===== config.mk =====
export PLATFORM = asap7
export DESIGN_NAME = alu_div_seq
export DESIGN_NICKNAME = d
export VERILOG_FILES = /design/src/rtl/alu_div_seq.sv
export SDC_FILE = /design/constraint.sdc
export NUM_CORES = 1
export LEC_CHECK = 0
export ABC_AREA = 1
export BUFFER_PORTS_ARGS = -buffer_cell BUFx4_ASAP7_75t_R
export CAP_MARGIN = 20
export CORE_MARGIN = 2
export CORE_UTILIZATION = 45
export CORNER = BC
export DETAILED_ROUTE_END_ITERATION = 12
export PLACE_DENSITY = 0.61
export SETUP_SLACK_MARGIN = 5.0
export SLEW_MARGIN = 20
export SYNTH_ARGS = -nofsm -noshare
export SYNTH_HDL_FRONTEND = slang
export SYNTH_SLANG_ARGS = --single-unit

===== constraint.sdc =====
# times in ps, capacitances in fF
create_clock -name clk -period 650 [get_ports clk]
set_clock_uncertainty 15 [all_clocks]
set_input_delay 65 -clock clk [delete_from_list [all_inputs] [get_ports clk]]
set_output_delay 65 -clock clk [all_outputs]
set_load 0.5 [all_outputs]

===== src/rtl/alu_div_seq.sv =====
// rtl/alu_div_seq.sv - multi-cycle restoring divider for the ALU DIV/REM class
//
// Purpose: iterative signed/unsigned restoring divider. The execute stage issues
// operands with start, stalls while busy is high, and captures Quot/Rem/DZ on the
// one-cycle done pulse. Each division takes OPERAND_WIDTH restoring steps plus one
// sign-fix cycle. A zero divisor short-circuits straight to DONE.
//
// Ports:
//   clk    in   1   rising-edge clock
//   rst_n  in   1   asynchronous active-low reset
//   start  in   1   begin a division (accepted in IDLE or DONE only)
//   sign   in   1   1 = two's complement operands, 0 = unsigned
//   InA    in   W   dividend
//   InB    in   W   divisor
//   busy   out  1   division in progress (RUN or FIX)
//   done   out  1   one-cycle result-valid pulse
//   Quot   out  W   quotient, held until overwritten by the next result
//   Rem    out  W   remainder, held like Quot
//   DZ     out  1   divide-by-zero flag of the last result
module alu_div_seq #(
    parameter int OPERAND_WIDTH = 16
) (
    input  logic                     clk,
    input  logic                     rst_n,
    input  logic                     start,
    input  logic                     sign,
    input  logic [OPERAND_WIDTH-1:0] InA,
    input  logic [OPERAND_WIDTH-1:0] InB,
    output logic                     busy,
    output logic                     done,
    output logic [OPERAND_WIDTH-1:0] Quot,
    output logic [OPERAND_WIDTH-1:0] Rem,
    output logic                     DZ
);

    localparam int W  = OPERAND_WIDTH;
    localparam int CW = $clog2(W + 1);

    typedef enum logic [1:0] {
        S_IDLE,
        S_RUN,
        S_FIX,
        S_DONE
    } state_t;

    state_t          r_state;
    state_t          w_next;

    logic [W-1:0]    r_quo;
    logic [W-1:0]    r_rem;
    logic [W-1:0]    r_div;
    logic [CW-1:0]   r_cnt;
    logic            r_qneg;
    logic            r_rneg;
    logic [W-1:0]    r_quot;
    logic [W-1:0]    r_rem_out;
    logic            r_dz;

    logic            w_accept;
    logic            w_div_zero;
    logic [W-1:0]    w_abs_a;
    logic [W-1:0]    w_abs_b;
    logic [W:0]      w_rem_sh;
    logic            w_trial_ok;
    logic [W-1:0]    w_trial;

    assign w_accept   = start && ((r_state == S_IDLE) || (r_state == S_DONE));
    assign w_div_zero = (InB == '0);

    // Magnitudes are kept as unsigned W-bit values, so |0x8000| = 0x8000 is exact.
    assign w_abs_a = (sign && InA[W-1]) ? (~InA + 1'b1) : InA;
    assign w_abs_b = (sign && InB[W-1]) ? (~InB + 1'b1) : InB;

    // Restoring step: shifted partial remainder needs W+1 bits; the trial
    // subtraction is non-negative exactly when the shifted value >= divisor,
    // and then the difference is below the divisor so W bits hold it.
    assign w_rem_sh   = {r_rem, r_quo[W-1]};
    assign w_trial_ok = (w_rem_sh >= {1'b0, r_div});
    assign w_trial    = w_rem_sh[W-1:0] - r_div;

    always_ff @(posedge clk or negedge rst_n) begin
        if (!rst_n) begin
            r_state <= S_IDLE;
        end else begin
            r_state <= w_next;
        end
    end

    always_comb begin
        w_next = r_state;
        busy   = 1'b0;
        done   = 1'b0;
        case (r_state)
            S_IDLE: begin
                if (start) begin
                    w_next = w_div_zero ? S_DONE : S_RUN;
                end
            end
            S_RUN: begin
                busy = 1'b1;
                if (r_cnt == CW'(1)) begin
                    w_next = S_FIX;
                end
            end
            S_FIX: begin
                busy   = 1'b1;
                w_next = S_DONE;
            end
            S_DONE: begin
                done = 1'b1;
                if (start) begin
                    w_next = w_div_zero ? S_DONE : S_RUN;
                end else begin
                    w_next = S_IDLE;
                end
            end
            default: begin
                w_next = S_IDLE;
            end
        endcase
    end

    always_ff @(posedge clk or negedge rst_n) begin
        if (!rst_n) begin
            r_quo     <= '0;
            r_rem     <= '0;
            r_div     <= '0;
            r_cnt     <= '0;
            r_qneg    <= 1'b0;
            r_rneg    <= 1'b0;
            r_quot    <= '0;
            r_rem_out <= '0;
            r_dz      <= 1'b0;
        end else if (w_accept) begin
            if (w_div_zero) begin
                r_quot    <= '1;
                r_rem_out <= InA;
                r_dz      <= 1'b1;
            end else begin
                r_quo  <= w_abs_a;
                r_div  <= w_abs_b;
                r_rem  <= '0;
                r_cnt  <= CW'(W);
                r_qneg <= sign & (InA[W-1] ^ InB[W-1]);
                r_rneg <= sign & InA[W-1];
            end
        end else if (r_state == S_RUN) begin
            r_rem <= w_trial_ok ? w_trial : w_rem_sh[W-1:0];
            r_quo <= {r_quo[W-2:0], w_trial_ok};
            r_cnt <= r_cnt - CW'(1);
        end else if (r_state == S_FIX) begin
            r_quot    <= r_qneg ? (~r_quo + 1'b1) : r_quo;
            r_rem_out <= r_rneg ? (~r_rem + 1'b1) : r_rem;
            r_dz      <= 1'b0;
        end
    end

    assign Quot = r_quot;
    assign Rem  = r_rem_out;
    assign DZ   = r_dz;

endmodule


[Word level (Yosys, flattened, before mapping)]
Cells that the tools add are included.
Word-level totals
  output and inout bits: 35
  register bits after elaboration: 90
Cells by class
  $add $sub $neg: 6
  multiplexer cells: 33
  eq/ne operators: 9
  reduce and logical (&&, ||, !) cells: 13
  $lt $le $gt $ge: 1
  bitwise gates (word level): 8
Operators with widths (number)
  16-bit 2-to-1 mux: 19
  16-bit by 1-bit adder with 16-bit output, second input constant: 4
  16-bit NOT: 4
  17-bit by 16-bit greater-or-equal comparator with 1-bit output: 1
  16-bit logical NOT: 1
  16-bit subtractor: 1
  5-bit 2-to-1 mux: 3
  2-bit 2-to-1 mux: 4
  2-bit != test, second input constant: 4
  2-bit one-hot mux with 4 select lines: 1
  1-bit 2-to-1 mux: 6
  2-bit AND reduction: 3
  5-bit by 1-bit == test with 1-bit output, second input constant: 1
  5-bit by 1-bit subtractor with 5-bit output, second input constant: 1
  2-bit == test, second input constant: 2
  2-bit nonzero test: 2
  1-bit logical AND: 3
  3-bit AND reduction: 1
  1-bit AND: 2
  2-bit by 1-bit == test with 1-bit output, second input constant: 1
  2-bit logical NOT: 1
  2-bit by 1-bit != test with 1-bit output, second input constant: 1
  2-bit OR reduction: 1
  1-bit logical OR: 1
  2 further kinds: 2

[Longest topological paths before layout]
  word-level depth: 6
  depth in mapped cells: 13
  mapped depth without buffers: 12

[Worst setup path before layout]
No wires, ideal clock.
  kind: input-to-reg
  from: in InB[3]
  to: reg r_quo[10]
  setup time: 15.4 ps
  arrival: 242.0 ps
  required time: 619.6 ps
  cell stages on the path: 11
  path slack: 377.6 ps
  path through: NOR2x1 > NAND2x2 > NOR3x2 > NAND3x2 > NOR3x2 > NAND2x1 > OAI21x1 > NAND2x2 > BUFx2 > NAND2x1 > OAI21x1
Between the ends
  longest elaborated chain between the ends: 3
RTL lines
  from (decl): RTL line 28  | input logic [OPERAND_WIDTH-1:0] InB,
  16-bit logical NOT: RTL line 68  | assign w_div_zero = (InB == '0);
  2-bit != test (no line)
  2-bit AND reduction (no line)
  to (signal assigned): RTL line 140  | r_quo <= w_abs_a;
  to (signal assigned): RTL line 149  | r_quo <= {r_quo[W-2:0], w_trial_ok};
  to (decl): RTL line 49  | logic [W-1:0] r_quo;
No other way between the ends.
A chain may end at the register's enable or synchronous reset.

[Worst setup path after layout]
  from: reg r_state[0]
  to: reg r_quo[0]
Between the ends
  longest elaborated chain between the ends: 5
  elaborated cells on any way between the ends: 9
  those cells by class: eq/ne: 3; mux: 1; reduce/logical: 5
RTL lines
  from (decl): RTL line 46  | state_t r_state;
  from (signal assigned): RTL line 85  | r_state <= w_next;
  2-bit == test / 2-bit logical NOT (equally long branches): RTL line 67  | assign w_accept = start && ((r_state == S_IDLE) || (r_state == S_DONE));
  1-bit logical OR: RTL line 67
  1-bit logical AND: RTL line 67
  2-bit != test (no line) / 2-bit nonzero test (equally long branches)
  2-bit AND reduction (no line)
Several ways; a longest one is shown, not always the timed one.

==> results.toml <==
[cells_and_area]
diodes = 0
layoutNonFillerInstCount = 1171
final_common_cell = "INVx1"
final_cell_mix = "INVx1, NAND2x1, NOR2x1, DFFASRHQNx1, TIEHIx1"
nets = 1089
syn2layout_area_growth_pct = 11.6
drive_gt1_frac = 0.218

[placed_design]
gp_congestion = 0.563
numPortBuffers = 70
hpwl_um = 1840
post-place-ws_ps = 125
placedCellCount = 1157

[synthesis]
ys_warn_count = 1
avgSynthCellArea_sq_um = 0.124
synth_seq_cells = 90
synth.area.top_cells = "DFFASRHQNx1, NAND2x1, OAI21x1"
synth_top_area_frac = 0.301
yosys.area.top_type = "DFFASRHQNx1"
synth_area_sq_um = 113
yosysSeqAreaShare = 0.301
yosysUniqueCellTypes = 39
synthCells = 916

[cts]
postCtsSetupBuffers = 0
cts-resized-gates = 0
cts_tree = "done"
numCtsBuffers = 9
root_buffer = "BUFx4"
max-clock-path-buffers = 2
cts_hold_buf = 0
cts.sinks = 90
clk_transition_reported_paths_ps = 23
clk_latency_ps = 50
htreeDepth = 3

[floorplan]
core_sq_um = 247
die_w_um = 19.9
design.die.area_sq_um = 395
start_util = 0.459
die_y_um = 19.9
num_rows = 58
io_pins = 71

[critical_path]
cp-end-kind = "flip-flop"
crit_path_start_kind = "flip-flop"
crit_path_top_delay_cell = "NAND2x2"
slowest_delay_ps = 116
arrival_ps = 563
crit_chain = "INVx1 -> NOR2x1 -> NOR2x2 -> NAND2x2 -> INVx2 -> OAI21x1 -> NAND2x2 -> INVx4 -> NAND2x1 -> NAND2x1"
critPathKind = "reg2reg"
cp.required_ps = 680
path_max_fanout = 40

[sta]
final_hold_viol_count = 0
tns_ps = 0
slew_headroom = 0.291
setup_viol = 0
max_freq_mhz = 1870
finalCritPeriodShare = 0.821
fin_crit_ps = 534
grt_setup_unrepaired = "no"
tightestPinTransition_ps = 227
layout_setup_ws_ps = 116
slew_viol_final = 0

[global_route]
grt_overflow = 0
grt_max_degree = 91
track_usage = 0.0714
grt_pass1_vias = 6891
grt_first_pass_wirelength_um = 3610

[routing]
wl_m4_um = 139
routed_wl_um = 2300
wl_per_cell_um = 1.96
drt_iter0_drc = 164
drcViolationCount = 0
vias = 7664
wl_m2_um = 972
vias_per_cell = 6.54
wl_m3_um = 1150
postRouteAntennaNets = 0
first_pass_iters = 4

[min_path]
hp-class = "in2async"

[job]
cap_violations = 0

[power_and_ir_drop]
power.leakage_nw = 67.3
power_density_mw_per_mm2 = 17200
peakVddDrop_mv = 3.78

[status]
status = "completed"
[worst max-delay path, delay by kind of cell, from the launching register on]
kind | cells | cell delay (ps)
buf+inv | 3 | 87
flops | 1 | 51
simple gates | 6 | 270
compound gates | 1 | 67
[where the power goes]
part           internal [W]  switching (W)  total [W]
Sequential         0.000366       0.000136   0.000502
Combinational      0.000690       0.000845    0.00154
Clock             0.0000637      0.0000719   0.000136
Total               0.00112        0.00105    0.00217
[synthesized netlist by cell type]
cell type / n
OA211x2: 3
AND2x2: 29
OR2x2: 1
AOI21x1: 76
AND5x1: 1
AO21x1: 60
AO22x1: 1
OR4x1: 1
XOR2x2: 36
NAND3x2: 1
OAI21x1: 80
NAND3x1: 18
MAJx2: 1
NOR2x1: 100
INVx2: 8
NAND2x2: 9
OA22x2: 2
FAx1: 1
NOR3x1: 4
AO32x1: 2
OR3x1: 4
XNOR2x2: 15
OAI22x1: 5
INVx1: 140
XNOR2x1: 2
TIEHIx1: 1
NOR3x2: 3
BUFx3: 4
AND3x1: 21
BUFx4f: 4
BUFx6f: 4
INVx4: 1
NAND2x1: 122
OA21x2: 28
BUFx2: 24
AND4x1: 1
AOI22x1: 6
NOR2x2: 7
DFFASRHQNx1: 90
[final timing paths]
kind / from / endpoint / slack, ps / cells past startpoint
worst max-delay path: r_state[0] / r_quo[0] / 116 / 10
worst min-delay path: rst_n / Quot[5] / 16 / 1
worst max register to register: r_state[0] / r_quo[0] / 116 / 10
worst min register to register: Rem[1] / Rem[1] / 24 / 1
max in group asynchronous: rst_n / r_div[9] / 536 / 1
min in group clk: InB[0] / r_div[0] / 18 / 2
[routing by layer]
| layer | GRT usage | part of all wire |
|---|---|---|
| M2 | 0.170 | 0.42 |
| M6 | 0 | 0 |
| M3 | 0.149 | 0.50 |
| M5 | 0.0118 | 0.019 |
| M4 | 0.0151 | 0.060 |
| M7 | 0 | 0 |
[final cells by class]
class	instances	area (sq um)
sequential	90	34.1
fill	1428	120
timing repair buffer	72	7.32
clock buffer	13	1.63
inverter	149	6.68
multi-input combinational	640	69.4
tap	116	3.38
clock inverter	1	0.0875
tie	90	3.94
[flip-flops by register name, summed over array words and instances (netlist names)]
name	cells
Quot	16
Rem	16
r_div	16
r_quo	16
r_rem	16
r_cnt	5
r_state	2
DZ	1
r_qneg	1
r_rneg	1
[kinds of logic (layout without fill, tap and decap cells)]
group	after synthesis	in the layout	synth area share
adders and majority gates	2	2	0.00296
and+or+nand+nor	322	322	0.279
DFF	90	90	0.301
xor gates and xnor gates	53	53	0.0753
buffers and inverters	185	235	0.0867
AOI/OAI and AO/OA	263	263	0.255
other	1	90	0.000386
[per-stage QoR]
stage	hold WS [ps]	total power, W	instance area, sq um	utilization
CTS	16.9	0.00219	127	0.512
floorplan	22.0	0.00186	117	-
finish	16.2	0.00217	127	0.512
global route	16.1	0.00227	127	0.512
global placement	23.1	0.00205	125	0.505
detailed placement	23.5	0.00205	125	0.505
Note: power is estimated with default switching activity, not from simulation.
